### src/rtl/lamp_pkg.sv
// Shared sizes and scan FSM state encoding for the lamp scan scheduler.
package lamp_pkg;

  localparam int LAMP_N      = 16;
  localparam int LAMP_ADDR_W = 4;
  localparam int CNT_W       = 8;

  typedef enum logic [1:0] {
    ST_IDLE  = 2'd0,
    ST_ON    = 2'd1,
    ST_BLANK = 2'd2
  } lamp_state_e;

endpackage

### src/rtl/lamp_scan_ctrl_if.sv
// Lamp request/drive bundle between requesters and the scan scheduler.
interface lamp_scan_ctrl_if;
  import lamp_pkg::*;

  logic [LAMP_N-1:0]      lamp_req;
  logic                   pause;
  logic [LAMP_ADDR_W-1:0] lamp_addr;
  logic                   lamp_en;
  logic [LAMP_N-1:0]      grant;
  logic                   frame_pulse;

  modport master (
    output lamp_req, pause,
    input  lamp_addr, lamp_en, grant, frame_pulse
  );

  modport slave (
    input  lamp_req, pause,
    output lamp_addr, lamp_en, grant, frame_pulse
  );

endinterface

### src/rtl/lamp_scan_ctrl_rr_pick.sv
// Combinational round-robin picker: first set request at or above ptr, wrapping 15 -> 0.
module rr_pick
  import lamp_pkg::*;
(
  input  logic [LAMP_N-1:0]      req,
  input  logic [LAMP_ADDR_W-1:0] ptr,
  output logic                   found,
  output logic [LAMP_ADDR_W-1:0] idx,
  output logic                   wrapped
);

  logic [LAMP_ADDR_W-1:0] w_cand;

  always_comb begin
    found  = 1'b0;
    idx    = ptr;
    w_cand = ptr;
    for (int i = 0; i < LAMP_N; i++) begin
      w_cand = ptr + LAMP_ADDR_W'(i);
      if (!found && req[w_cand]) begin
        found = 1'b1;
        idx   = w_cand;
      end
    end
  end

  assign wrapped = found && (idx < ptr);

endmodule

### src/rtl/lamp_scan_ctrl.sv
// Round-robin lamp scan scheduler: DWELL cycles on per grant, BLANK cycles off between grants.
module lamp_scan_ctrl
  import lamp_pkg::*;
#(
  parameter int unsigned DWELL = 8,
  parameter int unsigned BLANK = 2
) (
  input  logic             clk,
  input  logic             reset,
  lamp_scan_ctrl_if.slave  lamp_bus
);

  if (DWELL == 0 || DWELL > 255) begin : g_bad_dwell
    $error("lamp_scan_ctrl: DWELL must be 1..255");
  end
  if (BLANK > 255) begin : g_bad_blank
    $error("lamp_scan_ctrl: BLANK must be 0..255");
  end

  localparam logic [CNT_W-1:0] DWELL_LD = CNT_W'(DWELL - 1);
  localparam logic [CNT_W-1:0] BLANK_LD = (BLANK > 0) ? CNT_W'(BLANK - 1) : '0;

  lamp_state_e            r_state, w_state_nxt;
  logic [LAMP_ADDR_W-1:0] r_ptr, w_ptr_nxt;
  logic [CNT_W-1:0]       r_cnt, w_cnt_nxt;
  logic [LAMP_ADDR_W-1:0] r_addr, w_addr_nxt;
  logic                   r_en, w_en_nxt;
  logic [LAMP_N-1:0]      r_grant, w_grant_nxt;
  logic                   r_frame, w_frame_nxt;

  logic                   w_select;
  logic [LAMP_ADDR_W-1:0] w_pick_ptr;
  logic                   w_found;
  logic [LAMP_ADDR_W-1:0] w_idx;
  logic                   w_wrapped;

  // A gapless re-select out of ON must search from the already-advanced pointer.
  assign w_pick_ptr = (r_state == ST_ON) ? (r_addr + 1'b1) : r_ptr;

  rr_pick u_rr_pick (
    .req     (lamp_bus.lamp_req),
    .ptr     (w_pick_ptr),
    .found   (w_found),
    .idx     (w_idx),
    .wrapped (w_wrapped)
  );

  always_comb begin
    w_state_nxt = r_state;
    w_ptr_nxt   = r_ptr;
    w_cnt_nxt   = r_cnt;
    w_addr_nxt  = r_addr;
    w_frame_nxt = 1'b0;
    w_select    = 1'b0;
    w_en_nxt    = 1'b0;
    w_grant_nxt = '0;

    case (r_state)
      ST_IDLE: w_select = 1'b1;
      ST_ON: begin
        if (!lamp_bus.lamp_req[r_addr] || r_cnt == '0) begin
          w_ptr_nxt = r_addr + 1'b1;
          if (BLANK > 0) begin
            w_state_nxt = ST_BLANK;
            w_cnt_nxt   = BLANK_LD;
          end else begin
            w_select = 1'b1;
          end
        end else begin
          w_cnt_nxt = r_cnt - 1'b1;
        end
      end
      ST_BLANK: begin
        if (r_cnt == '0) begin
          w_select = 1'b1;
        end else begin
          w_cnt_nxt = r_cnt - 1'b1;
        end
      end
      default: w_state_nxt = ST_IDLE;
    endcase

    if (w_select) begin
      if (w_found) begin
        w_state_nxt = ST_ON;
        w_addr_nxt  = w_idx;
        w_cnt_nxt   = DWELL_LD;
        w_frame_nxt = w_wrapped;
      end else begin
        w_state_nxt = ST_IDLE;
        w_cnt_nxt   = '0;
      end
    end

    w_en_nxt    = (w_state_nxt == ST_ON);
    w_grant_nxt = w_en_nxt ? (LAMP_N'(1) << w_addr_nxt) : '0;
  end

  // pause freezes every register, including a frame pulse already on the output.
  always_ff @(posedge clk or posedge reset) begin
    if (reset) begin
      r_state <= ST_IDLE;
      r_ptr   <= '0;
      r_cnt   <= '0;
      r_addr  <= '0;
      r_en    <= 1'b0;
      r_grant <= '0;
      r_frame <= 1'b0;
    end else if (!lamp_bus.pause) begin
      r_state <= w_state_nxt;
      r_ptr   <= w_ptr_nxt;
      r_cnt   <= w_cnt_nxt;
      r_addr  <= w_addr_nxt;
      r_en    <= w_en_nxt;
      r_grant <= w_grant_nxt;
      r_frame <= w_frame_nxt;
    end
  end

  assign lamp_bus.lamp_addr   = r_addr;
  assign lamp_bus.lamp_en     = r_en;
  assign lamp_bus.grant       = r_grant;
  assign lamp_bus.frame_pulse = r_frame;

endmodule
### src/flat_wrapper.sv
// flat-port wrapper written by rule: the top's interface ports become plain ports
module lamp_scan_ctrl_flat import lamp_pkg::*;
#(
  parameter int unsigned DWELL = 8,
  parameter int unsigned BLANK = 2
)
  (clk, reset, lamp_bus_lamp_req, lamp_bus_pause, lamp_bus_lamp_addr, lamp_bus_lamp_en, lamp_bus_grant, lamp_bus_frame_pulse);
  lamp_scan_ctrl_if lamp_bus_i ();
  input  logic clk;
  input  logic reset;
  input wire logic [$bits(lamp_bus_i.lamp_req)-1:0] lamp_bus_lamp_req;
  input wire logic [$bits(lamp_bus_i.pause)-1:0] lamp_bus_pause;
  output wire logic [$bits(lamp_bus_i.lamp_addr)-1:0] lamp_bus_lamp_addr;
  output wire logic [$bits(lamp_bus_i.lamp_en)-1:0] lamp_bus_lamp_en;
  output wire logic [$bits(lamp_bus_i.grant)-1:0] lamp_bus_grant;
  output wire logic [$bits(lamp_bus_i.frame_pulse)-1:0] lamp_bus_frame_pulse;
  assign lamp_bus_i.lamp_req = lamp_bus_lamp_req;
  assign lamp_bus_i.pause = lamp_bus_pause;
  assign lamp_bus_lamp_addr = lamp_bus_i.lamp_addr;
  assign lamp_bus_lamp_en = lamp_bus_i.lamp_en;
  assign lamp_bus_grant = lamp_bus_i.grant;
  assign lamp_bus_frame_pulse = lamp_bus_i.frame_pulse;
  lamp_scan_ctrl #(.DWELL(DWELL), .BLANK(BLANK)) u_core (.clk(clk), .reset(reset), .lamp_bus(lamp_bus_i));
endmodule
### config.mk
export PLATFORM = asap7
export DESIGN_NAME = lamp_scan_ctrl_flat
export DESIGN_NICKNAME = d
export VERILOG_FILES = /design/src/rtl/lamp_pkg.sv /design/src/rtl/lamp_scan_ctrl_if.sv /design/src/rtl/lamp_scan_ctrl_rr_pick.sv /design/src/rtl/lamp_scan_ctrl.sv /design/src/flat_wrapper.sv
export SDC_FILE = /design/constraint.sdc
export NUM_CORES = 1
export LEC_CHECK = 0
export ABC_CLOCK_PERIOD_IN_PS = 465
export CORE_UTILIZATION = 45
export CORNER = BC
export CTS_BUF_LIST = BUFx4_ASAP7_75t_R BUFx8_ASAP7_75t_R BUFx16f_ASAP7_75t_R
export DETAILED_ROUTE_END_ITERATION = 12
export DONT_BUFFER_PORTS = 1
export SETUP_SLACK_MARGIN = 15.0
export SLEW_MARGIN = 25
export SYNTH_ARGS = -nofsm -noshare
export SYNTH_HDL_FRONTEND = slang
export SYNTH_HIERARCHICAL = 1
export SYNTH_MINIMUM_KEEP_SIZE = 0
export SYNTH_SLANG_ARGS = --single-unit
### constraint.sdc
# times in ps, capacitances in fF
create_clock -name clk -period 465 [get_ports clk]
set_clock_uncertainty 5 [all_clocks]
set_input_delay 0 -clock clk [delete_from_list [all_inputs] [get_ports clk]]
set_output_delay 0 -clock clk [all_outputs]
set_load 1 [all_outputs]
### asap7_excerpts/config.mk
# Excerpt of asap7/config.mk
# A value set with ?= is a default, which the design's own settings replace.
export DONT_USE_CELLS          = *x1p*_ASAP7* *xp*_ASAP7*
export DONT_USE_CELLS          += SDF* ICG*
export PLACE_DENSITY ?= 0.60
export MIN_ROUTING_LAYER       ?= M2
export MIN_CLK_ROUTING_LAYER   ?= M4
export MAX_ROUTING_LAYER       ?= M7
### asap7_excerpts/tech.lef
# Excerpt of asap7/lef/asap7_tech_1x_201209.lef
LAYER M1
  TYPE ROUTING ;
  DIRECTION VERTICAL ;
  PITCH 0.036 ;
  WIDTH 0.018 ;
END M1
LAYER M2
  TYPE ROUTING ;
  DIRECTION HORIZONTAL ;
  WIDTH 0.018 ;
  PITCH 0.045 0.036 ;
END M2
LAYER M3
  TYPE ROUTING ;
  DIRECTION VERTICAL ;
  PITCH 0.036 ;
  WIDTH 0.018 ;
END M3
LAYER M4
  TYPE ROUTING ;
  DIRECTION HORIZONTAL ;
  PITCH 0.048 ;
  WIDTH 0.024 ;
END M4
LAYER M5
  TYPE ROUTING ;
  DIRECTION VERTICAL ;
  PITCH 0.048 ;
  WIDTH 0.024 ;
END M5
LAYER M6
  TYPE ROUTING ;
  DIRECTION HORIZONTAL ;
  PITCH 0.064 ;
  WIDTH 0.032 ;
END M6
LAYER M7
  TYPE ROUTING ;
  DIRECTION VERTICAL ;
  PITCH 0.064 ;
  WIDTH 0.032 ;
  TYPE ROUTING ;
  DIRECTION VERTICAL ;
END M7
# Excerpt of asap7/lef/asap7sc7p5t_28_R_1x_220121a.lef
SITE asap7sc7p5t
  CLASS CORE ;
  SIZE 0.054 BY 0.270 ;
END asap7sc7p5t
### asap7_excerpts/setRC.tcl
# Excerpt of asap7/setRC.tcl
# Resistance in kohm and capacitance in fF, per um of wire. Final timing uses extracted values instead.
set_layer_rc -layer M2 -resistance 4.62311E-02 -capacitance 1.84542E-01
set_layer_rc -layer M3 -resistance 3.63251E-02 -capacitance 1.53955E-01
set_layer_rc -layer M4 -resistance 2.03083E-02 -capacitance 1.89434E-01
set_layer_rc -layer M5 -resistance 1.93005E-02 -capacitance 1.71593E-01
set_layer_rc -layer M6 -resistance 1.18619E-02 -capacitance 1.76146E-01
set_layer_rc -layer M7 -resistance 1.25311E-02 -capacitance 1.47030E-01
set_wire_rc -signal -resistance 3.23151E-02 -capacitance 1.73323E-01
set_wire_rc -clock -resistance 5.13971E-02 -capacitance 1.44549E-01
### asap7_excerpts/cells.lib
/* Parts of the Liberty data used for synthesis and timing (excerpt, values as in the source).
   Cells: for some kinds of gate, the type with the most total area after synthesis of run 1. Some
   cells of the worst setup path after layout of run 1 are included. Some of that path's arcs have
   their delay table, in full. All files have the units and conditions of the first. Everything else
   is left out. */
/* asap7/lib/NLDM/asap7sc7p5t_INVBUF_RVT_FF_nldm_220122.lib.gz */
library (asap7sc7p5t_INVBUF_RVT_FF_nldm_211120) {
  delay_model : table_lookup;
  capacitive_load_unit (1,ff);
  leakage_power_unit : "1pW";
  time_unit : "1ps";
  voltage_unit : "1V";
  nom_temperature : 0;
  nom_voltage : 0.77;
  operating_conditions (PVT_0P77V_0C) {
    process : 1;
    temperature : 0;
    voltage : 0.77;
  }
  lu_table_template (delay_template_7x7_x1) {
    variable_1 : input_net_transition;
    variable_2 : total_output_net_capacitance;
  }
  cell (BUFx6f_ASAP7_75t_R) {
    area : 0.1458;
    pin (Y) {
      direction : output;
      function : "A";
      max_capacitance : 184.32;
      timing () {
        related_pin : "A";
        timing_sense : positive_unate;
        timing_type : combinational;
        cell_rise (delay_template_7x7_x1) {
          index_1 ("5, 10, 20, 40, 80, 160, 320");
          index_2 ("2.88, 5.76, 11.52, 23.04, 46.08, 92.16, 184.32");
          values ( \
            "11.1796, 12.8783, 15.8158, 21.211, 31.6714, 52.4367, 93.878", \
            "12.7552, 14.4453, 17.3573, 22.7503, 33.1754, 54.0266, 95.4381", \
            "15.2904, 17.0001, 19.9247, 25.3504, 35.7968, 56.5456, 97.9057", \
            "18.7636, 20.5212, 23.5191, 28.9429, 39.4394, 60.216, 101.649", \
            "23.2679, 25.1298, 28.2278, 33.6601, 44.03, 64.9119, 106.453", \
            "28.7549, 30.8306, 34.1025, 39.6278, 50.11, 70.8639, 112.367", \
            "34.8474, 37.2272, 40.9109, 46.8083, 57.3144, 77.7961, 119.399" \
          );
        }
      }
    }
    pin (A) {
      direction : input;
      capacitance : 1.33316;
      rise_capacitance : 1.33316;
      fall_capacitance : 1.32962;
    }
  }
}
/* asap7/lib/NLDM/asap7sc7p5t_OA_RVT_FF_nldm_211120.lib.gz */
library (asap7sc7p5t_OA_RVT_FF_nldm_211120) {
  lu_table_template (delay_template_7x7_x1) {
    variable_1 : input_net_transition;
    variable_2 : total_output_net_capacitance;
  }
  cell (OA211x2_ASAP7_75t_R) {
    area : 0.11664;
    leakage_power () {
      value : 109.87;
    }
    pin (Y) {
      direction : output;
      function : "(A1 * B * C) + (A2 * B * C)";
      max_capacitance : 92.16;
      timing () {
        related_pin : "A2";
        timing_sense : positive_unate;
        timing_type : combinational;
        cell_fall (delay_template_7x7_x1) {
          index_1 ("5, 10, 20, 40, 80, 160, 320");
          index_2 ("1.44, 2.88, 5.76, 11.52, 23.04, 46.08, 92.16");
          values ( \
            "22.2619, 25.0591, 29.6048, 37.3094, 51.3001, 78.3218, 131.979", \
            "23.5575, 26.3436, 30.8953, 38.6125, 52.609, 79.6357, 133.335", \
            "26.6167, 29.4031, 33.9049, 41.622, 55.6125, 82.6471, 136.315", \
            "32.2548, 35.0184, 39.5436, 47.3294, 61.2242, 88.2751, 141.917", \
            "40.6716, 43.6046, 48.3554, 56.2732, 70.4795, 97.5142, 151.143", \
            "52.8442, 56.0481, 61.1071, 69.2472, 83.2346, 110.642, 164.012", \
            "70.808, 74.3536, 79.8881, 88.4913, 102.952, 129.892, 183.625" \
          );
        }
      }
    }
    pin (A1) {
      direction : input;
      capacitance : 0.541166;
      rise_capacitance : 0.536639;
      fall_capacitance : 0.541166;
    }
    pin (A2) {
      direction : input;
      capacitance : 0.570419;
      rise_capacitance : 0.570067;
      fall_capacitance : 0.570419;
    }
    pin (B) {
      direction : input;
      capacitance : 0.437017;
      rise_capacitance : 0.437017;
      fall_capacitance : 0.430291;
    }
    pin (C) {
      direction : input;
      capacitance : 0.447261;
      rise_capacitance : 0.447261;
      fall_capacitance : 0.439142;
    }
  }
}
/* asap7/lib/NLDM/asap7sc7p5t_SIMPLE_RVT_FF_nldm_211120.lib.gz */
library (asap7sc7p5t_SIMPLE_RVT_FF_nldm_250407) {
  lu_table_template (delay_template_7x7) {
    variable_1 : input_net_transition;
    variable_2 : total_output_net_capacitance;
  }
  cell (AND3x1_ASAP7_75t_R) {
    area : 0.08748;
    pin (Y) {
      direction : output;
      function : "(A * B * C)";
      max_capacitance : 46.08;
      timing () {
        related_pin : "C";
        timing_sense : positive_unate;
        timing_type : combinational;
        cell_fall (delay_template_7x7) {
          index_1 ("5, 10, 20, 40, 80, 160, 320");
          index_2 ("0.72, 1.44, 2.88, 5.76, 11.52, 23.04, 46.08");
          values ( \
            "11.4215, 13.3751, 16.9057, 23.6723, 37.0274, 63.6743, 116.904", \
            "13.1027, 15.0537, 18.5917, 25.3606, 38.7264, 65.3638, 118.613", \
            "15.9746, 17.9579, 21.5274, 28.2997, 41.6746, 68.3109, 121.508", \
            "20.0091, 22.0642, 25.6933, 32.5355, 45.9396, 72.5796, 125.792", \
            "25.5281, 27.711, 31.4229, 38.2771, 51.6962, 78.3985, 131.616", \
            "33.1798, 35.5966, 39.5165, 46.4319, 59.8208, 86.5019, 139.816", \
            "44.1841, 46.9954, 51.2825, 58.402, 71.8316, 98.5371, 151.861" \
          );
        }
      }
    }
    pin (A) {
      direction : input;
      capacitance : 0.653322;
      rise_capacitance : 0.652422;
      fall_capacitance : 0.653322;
    }
    pin (B) {
      direction : input;
      capacitance : 0.612447;
      rise_capacitance : 0.612447;
      fall_capacitance : 0.601276;
    }
    pin (C) {
      direction : input;
      capacitance : 0.645417;
      rise_capacitance : 0.645417;
      fall_capacitance : 0.633478;
    }
  }
  cell (NAND2x1_ASAP7_75t_R) {
    area : 0.08748;
    cell_leakage_power : 73.0228;
    leakage_power () {
      value : 73.0228;
    }
    pin (Y) {
      direction : output;
      function : "(!A) + (!B)";
      max_capacitance : 46.08;
    }
    pin (A) {
      direction : input;
      capacitance : 1.07898;
      rise_capacitance : 1.07898;
      fall_capacitance : 1.04531;
    }
    pin (B) {
      direction : input;
      capacitance : 1.08055;
      rise_capacitance : 1.07894;
      fall_capacitance : 1.08055;
    }
  }
}
/* asap7/lib/NLDM/asap7sc7p5t_SEQ_RVT_FF_nldm_220123.lib */
library (asap7sc7p5t_SEQ_RVT_FF_nldm_220123) {
  cell (DFFASRHQNx1_ASAP7_75t_R) {
    area : 0.37908;
    leakage_power () {
      value : 190.671;
    }
    pin (QN) {
      direction : output;
      function : "IQN";
      max_capacitance : 46.08;
    }
    pin (CLK) {
      direction : input;
      capacitance : 0.503152;
      rise_capacitance : 0.503152;
      fall_capacitance : 0.502958;
    }
    pin (D) {
      direction : input;
      capacitance : 0.623429;
      rise_capacitance : 0.623429;
      fall_capacitance : 0.620511;
    }
    pin (RESETN) {
      direction : input;
      capacitance : 0.802909;
      rise_capacitance : 0.802909;
      fall_capacitance : 0.800303;
    }
    pin (SETN) {
      direction : input;
      capacitance : 1.16446;
      rise_capacitance : 1.16211;
      fall_capacitance : 1.16446;
    }
    ff (IQN,IQNN) {
      clear : "!SETN";
      clocked_on : "CLK";
      next_state : "!D";
      preset : "!RESETN";
    }
  }
}
Yosys cells after proc, flatten, opt, wreduce, memory -nomap -nowiden
Index checks and enable logic that the tools add are counted.
Word-level totals
  word-level logic and storage cells: 169
  flip-flop bits (word level): 36
  input bits: 19
  output and inout bits: 22
Operators by class
  equality and inequality tests: 4
  reductions and logical operators: 39
  shift operators: 1
  magnitude comparators: 18
  add/sub/neg operators: 17
  mux-type cells: 82
  bitwise logic cells: 1
Operator list (count)
  4-bit by 5-bit < comparator with 1-bit output, second input constant: 17
  4-bit two-way mux: 18
  1-bit binary-select mux with 4-bit select: 17
  1-bit two-way mux: 37
  4-bit adder, second input constant: 8
  8-bit two-way mux: 3
  4-bit by 3-bit adder with 4-bit output, second input constant: 4
  1-bit logical AND: 16
  1-bit logical NOT: 16
  16-bit two-way mux: 1
  8-bit one-hot mux with 2 select lines: 1
  1-bit by 4-bit left shift with 16-bit output, first input constant: 1
  4-bit by 1-bit adder with 4-bit output, second input constant: 2
  4-bit by 2-bit adder with 4-bit output, second input constant: 2
  8-bit logical NOT: 1
  8-bit by 1-bit subtractor with 8-bit output, second input constant: 1
  3-bit AND reduction: 2
  2-bit by 1-bit == test with 1-bit output, second input constant: 2
  4-bit < comparator: 1
  2-bit two-way mux: 2
  2-bit one-hot mux with 2 select lines: 1
  3-bit two-way mux: 1
  3-bit by 2-bit != test with 1-bit output, second input constant: 1
  3-bit nonzero test: 1
  6 further kinds: 6

Depth between registers and ports, before layout
Gate-level depths: netlist of run 1.
  depth after elaboration: 54
  mapped depth: 26
  depth with buffers taken out: 20

Modules after synthesis
Netlist of run 1, hierarchy kept.
Modules (own cells, without submodules)
  rr_pick: area an instance 37.398 µm², sequential area each 0.000 µm², times used 1, cells each 364
  lamp_scan_ctrl: area an instance 34.234 µm², sequential area each 13.268 µm², times used 1, cells each 260

Least setup slack after synthesis of run 1
OpenSTA, ideal clock, no wires.
  path type: register -> register
  start: reg u_core.r_addr[0] (netlist: u_core/lamp_bus.lamp_addr[0])
  end: reg u_core.r_grant[2] (netlist: u_core/lamp_bus.grant[2])
  data required time: 445.2 ps
  slack: -69.2 ps
  cell stages (with the launch flop): 26
  arrival time: 514.3 ps
  clock period less this slack: 534.2 ps
  cells stage by stage: DFFASRHQNx1 BUFx6f BUFx2 OR3x1 XNOR2x2 OAI21x1 BUFx3 INVx2 OA211x2 OR3x1 AND3x1 OA211x2 BUFx3 AND4x1 BUFx6f AND3x2 BUFx6f AND3x1 AND2x2 AO221x1 INVx1 AO21x1 INVx1 AND4x1 AO21x1 AO32x2
Between the ends
  cells in the longest elaborated chain, start to end: 54
  elaborated cells on any way between the ends: 123
  classes of those cells: add/sub: 16; eq/ne: 1; shift: 1; mux: 73; reduce/logical: 32
RTL lines
  start: declaration: line lamp_scan_ctrl.sv:26  | logic [LAMP_ADDR_W-1:0] r_addr, w_addr_nxt;
  start signal: assignment: line lamp_scan_ctrl.sv:113  | r_addr <= w_addr_nxt;
  4-bit by 1-bit adder with 4-bit output (*): line lamp_scan_ctrl.sv:38  | assign w_pick_ptr = (r_state == ST_ON) ? (r_addr + 1'b1) : r_ptr;
  4-bit two-way mux (*): line lamp_scan_ctrl.sv:38
  net u_core.w_pick_ptr[3]: line lamp_scan_ctrl.sv:32  | logic [LAMP_ADDR_W-1:0] w_pick_ptr;
  parallel branches: the longest is 47 deep, another holds 4-bit by 1-bit adder with 4-bit output
  4-bit two-way mux (*): line lamp_scan_ctrl_rr_pick.sv:20  | if (!found && req[w_cand]) begin
  net u_core.w_idx[2]: line lamp_scan_ctrl.sv:34  | logic [LAMP_ADDR_W-1:0] w_idx;
  4-bit two-way mux (*): line lamp_scan_ctrl.sv:84  | if (w_found) begin
  4-bit two-way mux (*): line lamp_scan_ctrl.sv:83  | if (w_select) begin
  1-bit by 4-bit left shift with 16-bit output (*): line lamp_scan_ctrl.sv:96  | w_grant_nxt = w_en_nxt ? (LAMP_N'(1) << w_addr_nxt) : '0;
  16-bit two-way mux (*): line lamp_scan_ctrl.sv:96
  end signal: assignment: line lamp_scan_ctrl.sv:115  | r_grant <= w_grant_nxt;
  end: declaration: line lamp_scan_ctrl.sv:28  | logic [LAMP_N-1:0] r_grant, w_grant_nxt;
Mark *: on every way through the listed nets, which the timed path passes. The select of a mux whose other input is x is not followed.
A chain may end at the register's enable or synchronous reset.

Worst setup path in the final report of run 1
  start: reg u_core.r_addr[0] (netlist: u_core/lamp_bus.lamp_addr[0])
  end: reg u_core.r_grant[5] (netlist: u_core/lamp_bus.grant[5])
The elaborated chain is that of the path after synthesis.

Use of the excerpt's cells after synthesis of run 1
Cells by type
  DFFASRHQNx1: count 35, total area 13.268 µm²
  OA211x2: count 59, total area 6.882 µm²
  NAND2x1: count 57, total area 4.986 µm²
  AND3x1: count 37, total area 3.237 µm²
  BUFx6f: count 7, total area 1.021 µm²
  other types (44): count 429, total area 42.238 µm²
  total: count 624, total area 71.632 µm²

Slew, load and delay along the final worst setup path of run 1
Extracted parasitics: loads include the wires, and delays are computed at the effective capacitance, not at the whole load.
Start of the path
  path type: register -> register
  clock arrival at the launching flip-flop: 41.5 ps
Arc by arc
  DFFASRHQNx1: timing arc CLK->QN, edges rise->rise, wire delay to the input 0.0 ps, slew at the input 16.0 ps, output load 1.69 fF, arc delay 44.6 ps, output arrival 86.1 ps
  BUFx3: timing arc A->Y, edges rise->rise, wire delay to the input 0.1 ps, slew at the input 20.0 ps, output load 3.64 fF, arc delay 18.2 ps, output arrival 104.4 ps
  XNOR2x2: timing arc B->Y, edges rise->fall, wire delay to the input 0.2 ps, slew at the input 10.9 ps, output load 1.51 fF, arc delay 26.0 ps, output arrival 130.6 ps
  AND3x1: timing arc C->Y, edges fall->fall, wire delay to the input 0.2 ps, slew at the input 8.8 ps, output load 1.44 fF, arc delay 14.6 ps, output arrival 145.4 ps
  AOI21x1: timing arc B->Y, edges fall->rise, wire delay to the input 0.1 ps, slew at the input 10.3 ps, output load 2.91 fF, arc delay 14.7 ps, output arrival 160.2 ps
  BUFx3: timing arc A->Y, edges rise->rise, wire delay to the input 0.5 ps, slew at the input 24.0 ps, output load 7.20 fF, arc delay 22.3 ps, output arrival 183.0 ps
  BUFx6f: timing arc A->Y, edges rise->rise, wire delay to the input 0.5 ps, slew at the input 18.3 ps, output load 6.88 fF, arc delay 17.0 ps, output arrival 200.4 ps
  NAND2x1: timing arc A->Y, edges rise->fall, wire delay to the input 0.1 ps, slew at the input 10.6 ps, output load 1.28 fF, arc delay 7.9 ps, output arrival 208.4 ps
  OA211x2: timing arc B->Y, edges fall->fall, wire delay to the input 0.1 ps, slew at the input 8.9 ps, output load 2.22 fF, arc delay 28.3 ps, output arrival 236.8 ps
  OR3x1: timing arc B->Y, edges fall->fall, wire delay to the input 0.2 ps, slew at the input 13.3 ps, output load 1.48 fF, arc delay 23.6 ps, output arrival 260.7 ps
  OA211x2: timing arc B->Y, edges fall->fall, wire delay to the input 0.2 ps, slew at the input 12.5 ps, output load 1.47 fF, arc delay 28.0 ps, output arrival 288.8 ps
  OA211x2: timing arc A2->Y, edges fall->fall, wire delay to the input 0.1 ps, slew at the input 11.2 ps, output load 2.23 fF, arc delay 25.3 ps, output arrival 314.2 ps
  BUFx6f: timing arc A->Y, edges fall->fall, wire delay to the input 0.2 ps, slew at the input 13.3 ps, output load 2.39 fF, arc delay 14.0 ps, output arrival 328.5 ps
  AND3x4: timing arc B->Y, edges fall->fall, wire delay to the input 0.4 ps, slew at the input 5.7 ps, output load 2.79 fF, arc delay 18.8 ps, output arrival 347.7 ps
  AO21x1: timing arc A2->Y, edges fall->fall, wire delay to the input 0.1 ps, slew at the input 8.7 ps, output load 1.56 fF, arc delay 16.9 ps, output arrival 364.7 ps
  AO211x2: timing arc B->Y, edges fall->fall, wire delay to the input 0.3 ps, slew at the input 11.4 ps, output load 1.67 fF, arc delay 18.7 ps, output arrival 383.6 ps
  OR2x2: timing arc B->Y, edges fall->fall, wire delay to the input 0.3 ps, slew at the input 8.5 ps, output load 0.67 fF, arc delay 16.0 ps, output arrival 399.8 ps
  OA21x2: timing arc B->Y, edges fall->fall, wire delay to the input 0.0 ps, slew at the input 6.0 ps, output load 0.67 fF, arc delay 11.7 ps, output arrival 411.6 ps
  OR4x1: timing arc D->Y, edges fall->fall, wire delay to the input 0.0 ps, slew at the input 6.2 ps, output load 1.15 fF, arc delay 27.3 ps, output arrival 438.9 ps
  XNOR2x2: timing arc B->Y, edges fall->fall, wire delay to the input 0.1 ps, slew at the input 12.2 ps, output load 6.01 fF, arc delay 26.9 ps, output arrival 465.9 ps
  INVx2: timing arc A->Y, edges fall->rise, wire delay to the input 0.9 ps, slew at the input 20.9 ps, output load 2.22 fF, arc delay 10.0 ps, output arrival 476.8 ps
  AND4x1: timing arc B->Y, edges rise->rise, wire delay to the input 0.1 ps, slew at the input 12.1 ps, output load 0.86 fF, arc delay 22.2 ps, output arrival 499.0 ps
  AO21x1: timing arc B->Y, edges rise->rise, wire delay to the input 0.1 ps, slew at the input 11.2 ps, output load 1.57 fF, arc delay 14.5 ps, output arrival 513.6 ps
  AO32x2: timing arc A3->Y, edges rise->rise, wire delay to the input 0.2 ps, slew at the input 12.7 ps, output load 0.73 fF, arc delay 20.7 ps, output arrival 534.5 ps
End of the path
  arrival time: 534.5 ps
  data required time: 488.1 ps
  slack: -46.5 ps

==> impl_metrics.json, run 1 <==
{
  "finalHoldViolations": 18,
  "synth_seq_area_share": 0.185,
  "portBuffers": 0,
  "fp.dieW_microns": 14.6,
  "critPathSlowestCell": "DFFASRHQNx1",
  "grtUsagem2": 0.254,
  "worst_path_largest_cell_delay_ps": 45,
  "crit_path_start": "u_core/lamp_bus.lamp_addr[0]",
  "violations": "hold timing, setup timing",
  "cpMostUsedCell": "OA211x2",
  "drt-total-wl_mm": 1.97,
  "path_depth": 23,
  "insertion_delay_ps": 42,
  "ioPinCount": 41,
  "maxSlewViolCount": 0,
  "grt_use_m4": 0.0328,
  "synth_seq_cells": 35,
  "outcome": "finished with violations",
  "setup_ws_ps": -46.5,
  "grt_max_degree": 36,
  "whs_ps": -46.1,
  "avgSynthCellArea_sq_um": 0.115,
  "netlist_instances": 624,
  "via_per_inst": 7.69,
  "final-setup-viol-count": 25,
  "core_area_sq_um": 156,
  "critical_path_class": "flop to flop",
  "postRouteAntennaNets": 0,
  "place_congestion": 0.587,
  "rsz0062_at_grt": "true",
  "dieArea_sq_um": 214,
  "clock-sinks": 35,
  "final_nets": 819,
  "max_freq_mhz": 1960,
  "crit_buf_inv": 5,
  "crit_required_ps": 488,
  "cp_max_fo": 8,
  "r2r_cells": 23,
  "r2r_setup_slack_ps": -46,
  "tritoncts": "built",
  "crit_path_end_kind": "flop",
  "drive_above_1_share": 0.456,
  "max_slew_margin": 0.751,
  "grt_pass1_vias": 6100,
  "antennaDiodeCount": 0,
  "grt_first_pass_wirelength_mm": 3.03,
  "numCtsBuffers": 5,
  "async_flop_share": 1.00,
  "grt_busiest_layer": "M2",
  "path_cells": "BUFx3, XNOR2x2, AND3x1, AOI21x1, BUFx3, BUFx6f, NAND2x1, OA211x2, OR3x1, OA211x2, OA211x2, BUFx6f, AND3x4, AO21x1, AO211x2, OR2x2, OA21x2, OR4x1, XNOR2x2, INVx2, AND4x1, AO21x1, AO32x2",
  "grt_overflow": 0,
  "crit_end": "u_core/lamp_bus.grant[5]",
  "start_kind": "flop",
  "use_m3": 0.227,
  "fill_cells": 875,
  "regToRegStartpoint": "u_core/lamp_bus.lamp_addr[0]",
  "synth_top_flop_cell": "DFFASRHQNx1",
  "placed_area_sq_um": 85.2,
  "ys_warn_count": 34,
  "htreeDepth": 2,
  "drv_cap": 0,
  "vias": 6861,
  "drt-pass1-iter-count": 4,
  "dp_hpwl_mm": 1.59,
  "clk_pin_slew_ps": 16,
  "yosysUniqueCellTypes": 49,
  "timing.rr.end": "u_core/lamp_bus.grant[5]",
  "drt_iter0_markers": 140,
  "start_util": 0.458,
  "syn_area_sq_um": 71.6,
  "root_buffer": "BUFx4",
  "rows": 46,
  "fin_area_sq_um": 89.4,
  "wl_per_cell_microns": 2.21,
  "arrival_ps": 535,
  "cts_buffer_depth": 2,
  "hold_class": "primary input to flop",
  "timing.final.crit_share": 1.10,
  "drc": 0,
  "layout_min_cycle_time_ps": 511,
  "grt_use_total": 0.110,
  "die_h_microns": 14.6,
  "area_delta_synth_final_pct": 24.7,
  "critPathTopFamily": "compound AO/OA/AOI/OAI gates",
  "tightest_slew_ps": 79.7
}
layout make-up:
type | count | area (sq um) | area share
tie | 35 | 1.53 | 0.0171
timing repair buffer | 173 | 16.0 | 0.179
clock inverter | 1 | 0.0583 | 0.000653
inverter | 73 | 3.34 | 0.0374
multi-input combinational | 477 | 51.8 | 0.579
clock buffer | 6 | 0.685 | 0.00767
tap | 92 | 2.68 | 0.0300
sequential | 35 | 13.3 | 0.148
kinds of logic after synthesis:
family,after synthesis,synth area share
xor+xnor,19,0.0429
other cells,1,0.000611
simple gates,245,0.322
buf+inv,112,0.104
compound gates,210,0.342
fa+ha+maj,2,0.00366
flops,35,0.185
worst reg2reg max path, stage delays in order (launching register included):
cell,delay (ps)
DFFASRHQNx1,45
BUFx3,18
XNOR2x2,26
AND3x1,15
AOI21x1,15
BUFx3,23
BUFx6f,17
NAND2x1,8
OA211x2,28
OR3x1,24
OA211x2,28
OA211x2,25
BUFx6f,14
AND3x4,19
AO21x1,17
AO211x2,19
OR2x2,16
OA21x2,12
OR4x1,27
XNOR2x2,27
INVx2,11
AND4x1,22
AO21x1,15
AO32x2,21
what timing repair did:
item                                    4_1_cts  5_1_grt
endpoints found under the setup margin       25       25
hold endpoints to repair                     52       36
hold buffers                                 12        4
gates cloned                                  3        0
pin swaps                                    19       15
gates resized for setup                      14        2
setup buffers                                 7        4
cells in the final DEF, fill, tap and decap left out, types with 16 or more instances in the layout:
master / count
NOR2x1: 17
AOI21x1: 18
NAND2x1: 53
BUFx2: 17
OA211x2: 59
AND4x1: 16
BUFx3: 137
OR3x1: 50
OAI21x1: 16
INVx1: 64
BUFx6f: 17
AO21x1: 43
AND2x2: 21
DFFASRHQNx1: 35
AND3x1: 34
TIEHIx1: 35
OA21x2: 21
routing by layer:
metal | wire length (microns) | up-vias
M7 | 0 | -
M4 | 233 | 55
M5 | 53 | 0
M3 | 969 | 481
M6 | 0 | 0
M2 | 717 | 3723
M1 | - | 2602
per-stage QoR:
stage / util / instances / hold slack (ps) / setup slack [ps] / TNS, ps
finish: 0.572 / 892 / -46.1 / -46.5 / -818
global route: 0.572 / 892 / -47.8 / -54.2 / -999
CTS: 0.565 / 882 / -47.2 / -39.7 / -716
detailed placement: 0.545 / 853 / -1.61 / -39.4 / -837
global placement: 0.545 / 853 / -1.75 / -34.7 / -713
floorplan: - / 658 / 8.93 / -48.1 / -931
how the worst min path moves through the flow:
stage | end | slack, ps | depth (start not counted) | from
2_1_floorplan | u_core/r_cnt[3] | 9 | 2 | lamp_bus_pause
3_3_place_gp | u_core/lamp_bus.grant[13] | -2 | 1 | lamp_bus_pause
3_5_place_dp | u_core/lamp_bus.grant[13] | -2 | 1 | lamp_bus_pause
4_1_cts | u_core/lamp_bus.grant[13] | -47 | 1 | lamp_bus_pause
5_1_grt | u_core/lamp_bus.grant[15] | -48 | 1 | lamp_bus_pause
6_report | u_core/lamp_bus.grant[13] | -46 | 1 | lamp_bus_pause
registers in the layout (all words and copies together), names as in the netlist:
name	flops
u_core/lamp_bus.frame_pulse	1
u_core/lamp_bus.grant	16
u_core/lamp_bus.lamp_addr	4
u_core/lamp_bus.lamp_en	1
u_core/r_cnt	8
u_core/r_ptr	4
u_core/r_state	1
Yosys cell counts, drive strengths merged, types with 4 or more instances:
library cell,instances,area [sq um]
NOR2,17,1.49
DFFASRHQN,35,13.3
XNOR2,17,2.76
OA21,20,2.04
AND3,39,3.54
OR2,12,1.05
AO221,4,0.583
AND5,6,0.700
AND2,25,2.25
OR4,6,0.612
BUF,39,4.18
NOR3,10,1.60
AND4,18,1.85
AOI21,18,2.10
AO21,46,4.04
INV,73,3.27
OR3,52,4.58
AOI211,4,0.700
AO32,24,2.93
OA211,59,6.88
NAND2,59,5.28
OAI21,16,1.87
Power of run 1 is not shown: default switching activity piles up to over one toggle a cycle in this logic, so the estimate is an artifact.
==> run 2: changes to the inputs <==
==> constraint.sdc (replaced) <==
# times in ps, capacitances in fF
create_clock -name clk -period 465 [get_ports clk]
set_clock_uncertainty 5 [all_clocks]
set_input_delay 69.75 -clock clk [delete_from_list [all_inputs] [get_ports clk]]
set_output_delay 69.75 -clock clk [all_outputs]
set_load 1 [all_outputs]
==> impl_metrics.json, run 2 (synthesis results as in run 1) <==
{
  "outcome": "finished with violations",
  "violations": "setup timing",
  "root_buffer": "BUFx4",
  "core_area_sq_um": 156,
  "drv_cap": 0,
  "drc": 0,
  "postRouteAntennaNets": 0,
  "finalHoldViolations": 0,
  "start_kind": "flop",
  "cts_buffer_depth": 2,
  "maxSlewViolCount": 0,
  "fp.dieW_microns": 14.6,
  "drt-total-wl_mm": 1.94,
  "tns_ps": -805,
  "max_slew_margin": 0.752,
  "ioPinCount": 41,
  "critical_path_class": "flop to flop",
  "grt_first_pass_wirelength_mm": 3.01,
  "grtUsagem2": 0.255,
  "crit_path_end_kind": "flop",
  "largest_reg_flops": 16,
  "grt_pass1_vias": 6025,
  "htreeDepth": 2,
  "drive_above_1_share": 0.445,
  "final_cell_mix": "BUFx3, INVx1, OA211x2, NAND2x1, OR3x1",
  "numCtsBuffers": 5,
  "vias": 6718,
  "clock-sinks": 35,
  "dp_hpwl_mm": 1.59,
  "via_per_inst": 7.67,
  "tightest_slew_ps": 79.3,
  "area_delta_synth_final_pct": 23.1,
  "grt_use_m4": 0.0305,
  "grt_max_degree": 36,
  "layout_commonest_cell": "BUFx3",
  "hold_class": "primary input to flop",
  "grt_use_total": 0.109,
  "setup_ws_ps": -45.9,
  "antennaDiodeCount": 0,
  "portBuffers": 0,
  "die_h_microns": 14.6,
  "drt_iter0_markers": 160,
  "place_congestion": 0.587,
  "start_util": 0.458,
  "timing.final.crit_share": 1.10,
  "use_m3": 0.224,
  "insertion_delay_ps": 42,
  "final_nets": 803,
  "drt-pass1-iter-count": 4,
  "wl_per_cell_microns": 2.22,
  "arrival_ps": 534,
  "grt_busiest_layer": "M2",
  "rows": 46,
  "rsz0062_at_grt": "true",
  "crit_required_ps": 488,
  "place_ws_ps": -39.4,
  "max_freq_mhz": 1960,
  "cp_max_fo": 8,
  "tritoncts": "built",
  "layout_min_cycle_time_ps": 511,
  "dieArea_sq_um": 214,
  "final-setup-viol-count": 25,
  "grt_overflow": 0,
  "clk_pin_slew_ps": 16
}
## run 2: cell types whose count changed in the layout (fill, tap and decap cells not counted)
cell and delta:
BUFx3 +1, BUFx2 -16, BUFx4f -1
## run 2: layout make-up
class | count | area [sq um]
inverters | 73 | 3.34
repair buffers | 157 | 14.8
well taps | 92 | 2.68
fillers | 870 | 68.1
clock buffers | 6 | 0.685
tie cells | 35 | 1.53
multi-input cells | 477 | 51.8
clock inverters | 1 | 0.0583
flip-flops and latches | 35 | 13.3
## run 2: repair_timing
action | 4_1_cts | 5_1_grt
hold endpoints to repair | 0 | 0
resized for setup | 14 | 1
hold buffers | 0 | 0
pin swaps | 19 | 17
setup buffers | 7 | 4
setup endpoints to repair | 25 | 25
gates cloned | 3 | 0
## run 2: critical path, stage by stage (launching register included)
cell	delay (ps)
DFFASRHQNx1	45
BUFx3	18
XNOR2x2	26
AND3x1	14
AOI21x1	15
BUFx3	22
BUFx6f	17
NAND2x1	8
OA211x2	28
OR3x1	24
OA211x2	28
OA211x2	25
BUFx6f	14
AND3x4	19
AO21x1	17
AO211x2	19
OR2x2	16
OA21x2	12
OR4x1	27
XNOR2x2	27
INVx2	10
AND4x1	23
AO21x1	14
AO32x2	20
## run 2: stage by stage
| stage | instance area [sq um] | util | hold slack (ps) | cells |
|---|---|---|---|---|
| 2_1_floorplan | 73.8 | - | 33.0 | 658 |
| 3_3_place_gp | 85.2 | 0.545 | 36.1 | 853 |
| 3_5_place_dp | 85.2 | 0.545 | 36.3 | 853 |
| 4_1_cts | 87.4 | 0.559 | 22.5 | 870 |
| 5_1_grt | 88.2 | 0.564 | 22.0 | 876 |
| 6_report | 88.2 | 0.564 | 23.6 | 876 |
## run 2: metal layers
layer | vias to the layer above | wire length, microns
M7 | - | 0
M6 | 0 | 0
M5 | 0 | 54
M4 | 57 | 218
M3 | 442 | 948
M2 | 3649 | 719
M1 | 2570 | -
## run 2: path summary, 6_finish.rpt
check	startpoint	to	slack, ps	cells past startpoint
worst min-delay path	lamp_bus_pause	u_core/lamp_bus.grant[13]	24	1
min in group asynchronous	reset	u_core/lamp_bus.frame_pulse	25	1
worst max register to register	u_core/lamp_bus.lamp_addr[0]	u_core/lamp_bus.grant[4]	-46	23
max in group asynchronous	reset	u_core/lamp_bus.lamp_en	376	2
worst max-delay path	u_core/lamp_bus.lamp_addr[0]	u_core/lamp_bus.grant[4]	-46	23
worst min register to register	u_core/r_ptr[3]	u_core/r_ptr[3]	36	1
Power of run 2 is left out for the same reason.
==> run 3: changes to the inputs <==
--- a/config.mk
+++ b/config.mk
@@ -6,11 +6,14 @@
 export NUM_CORES = 1
 export LEC_CHECK = 0
 export ABC_CLOCK_PERIOD_IN_PS = 465
+export CELL_PAD_IN_SITES_DETAIL_PLACEMENT = 1
+export CELL_PAD_IN_SITES_GLOBAL_PLACEMENT = 1
 export CORE_UTILIZATION = 45
 export CORNER = BC
 export CTS_BUF_LIST = BUFx4_ASAP7_75t_R BUFx8_ASAP7_75t_R BUFx16f_ASAP7_75t_R
 export DETAILED_ROUTE_END_ITERATION = 12
 export DONT_BUFFER_PORTS = 1
+export PLACE_DENSITY_LB_ADDON = 0.1
 export SETUP_SLACK_MARGIN = 15.0
 export SLEW_MARGIN = 25
 export SYNTH_ARGS = -nofsm -noshare
==> impl_metrics.json, run 3 (synthesis results as in run 1) <==
{
  "grt_max_degree": 36,
  "drt-total-wl_mm": 2.24,
  "layout_min_cycle_time_ps": 512,
  "critical_path_class": "flop to flop",
  "postRouteAntennaNets": 0,
  "drt-pass1-iter-count": 3,
  "outcome": "finished with violations",
  "tightest_slew_ps": 84.8,
  "layout_commonest_cell": "BUFx3",
  "wl_per_cell_microns": 2.49,
  "wl_m4_microns": 228,
  "tns_ps": -918,
  "start_util": 0.458,
  "cp_max_fo": 7,
  "drt_iter0_markers": 173,
  "m2Wirelength_microns": 823,
  "dp_hpwl_mm": 1.81,
  "grt_use_total": 0.125,
  "fill_cells": 1252,
  "setup_ws_ps": -47.5,
  "antennaDiodeCount": 0,
  "drv_cap": 0,
  "ctsHoldBuffers": 0,
  "final_cell_mix": "BUFx3, INVx1, OA211x2, NAND2x1, OR3x1",
  "portBuffers": 0,
  "worst_path_largest_cell_delay_ps": 44,
  "crit_path_end_kind": "flop",
  "area_delta_synth_final_pct": 26.9,
  "grt_pass1_vias": 6451,
  "crit_required_ps": 489,
  "path_cells": "BUFx6f, XNOR2x2, AND3x4, AOI21x1, BUFx3, NAND2x1, OA211x2, OR3x1, AO21x2, OA211x2, AND4x2, AND3x4, AO211x2, OR2x2, OA21x2, OR4x1, XNOR2x2, INVx2, AND4x1, AO21x1, AO32x2",
  "hold_class": "primary input to async pin",
  "final-setup-viol-count": 25,
  "drc": 0,
  "drive_above_1_share": 0.470,
  "timing.final.crit_share": 1.10,
  "clock-sinks": 35,
  "vias": 7024,
  "placed_area_sq_um": 85.7,
  "grt_overflow": 0,
  "via_per_inst": 7.80,
  "max_freq_mhz": 1950,
  "dieArea_sq_um": 214,
  "arrival_ps": 537,
  "critPathTopFamily": "compound AO/OA/AOI/OAI gates",
  "rsz0062_at_grt": "true",
  "clk_pin_slew_ps": 17,
  "insertion_delay_ps": 42,
  "rows": 46,
  "ioPinCount": 41,
  "die_h_microns": 14.6,
  "final_nets": 826,
  "critPathSlowestCell": "DFFASRHQNx1",
  "wl_m3_mm": 1.15,
  "fp.dieW_microns": 14.6,
  "start_kind": "flop",
  "crit_buf_inv": 3,
  "finalHoldViolations": 0,
  "tritoncts": "built",
  "htreeDepth": 2,
  "grt_first_pass_wirelength_mm": 3.39,
  "max_slew_margin": 0.735,
  "root_buffer": "BUFx4",
  "fin_area_sq_um": 90.9,
  "core_area_sq_um": 156,
  "maxSlewViolCount": 0,
  "numCtsBuffers": 5,
  "largest_reg_flops": 16,
  "place_congestion": 0.598,
  "cts_buffer_depth": 2,
  "violations": "setup timing"
}
==> run 3: cell types whose count changed in the layout (fill, tap and decap cells not counted), sizes merged <==
cell   delta
AOI21     +1
BUF      +22
INV       +1
==> run 3: final cells by class <==
| class | instances | area [sq um] | share of cell area |
|---|---|---|---|
| clock buffers | 6 | 0.685 | 0.00754 |
| clock inverters | 2 | 0.131 | 0.00144 |
| tie cells | 35 | 1.53 | 0.0168 |
| inverters | 73 | 3.34 | 0.0367 |
| well taps | 92 | 2.68 | 0.0295 |
| multi-input cells | 478 | 52.3 | 0.575 |
| flip-flops and latches | 35 | 13.3 | 0.146 |
| repair buffers | 179 | 17.0 | 0.187 |
==> run 3: metrics by stage <==
step,utilization,instances,setup WS (ps),hold WS (ps)
after floorplan,-,658,-48.1,33.0
after global placement,0.549,859,-36.5,34.7
after global routing,0.582,900,-57.5,19.2
final,0.582,900,-47.5,20.3
after CTS,0.574,892,-39.0,21.6
after detailed placement,0.549,859,-42.8,35.0
==> run 3: path summary, 6_finish.rpt <==
check / from / endpoint / slack [ps] / depth (start not counted)
max: u_core/lamp_bus.lamp_addr[1] / u_core/lamp_bus.grant[4] / -47 / 21
min: reset / u_core/r_cnt[3] / 20 / 1
max reg2reg: u_core/lamp_bus.lamp_addr[1] / u_core/lamp_bus.grant[4] / -47 / 21
min reg2reg: u_core/r_ptr[3] / u_core/r_ptr[3] / 35 / 1
max in group asynchronous: reset / u_core/lamp_bus.lamp_addr[1] / 365 / 3
min in group clk: lamp_bus_pause / u_core/lamp_bus.grant[9] / 23 / 1
==> run 3: metal layers <==
metal | track usage | vias to the layer above
M5 | 0.0138 | 4
M1 | - | 2618
M3 | 0.269 | 408
M2 | 0.290 | 3953
M4 | 0.0294 | 41
M7 | 0 | -
M6 | 0 | 0
==> run 3: what timing repair did <==
action / 4_1_cts / 5_1_grt
setup endpoints to repair: 25 / 25
gates resized for setup: 21 / 8
setup buffers: 20 / 4
gates cloned: 5 / 2
pin swaps: 38 / 14
Power of run 3 is left out for the same reason.
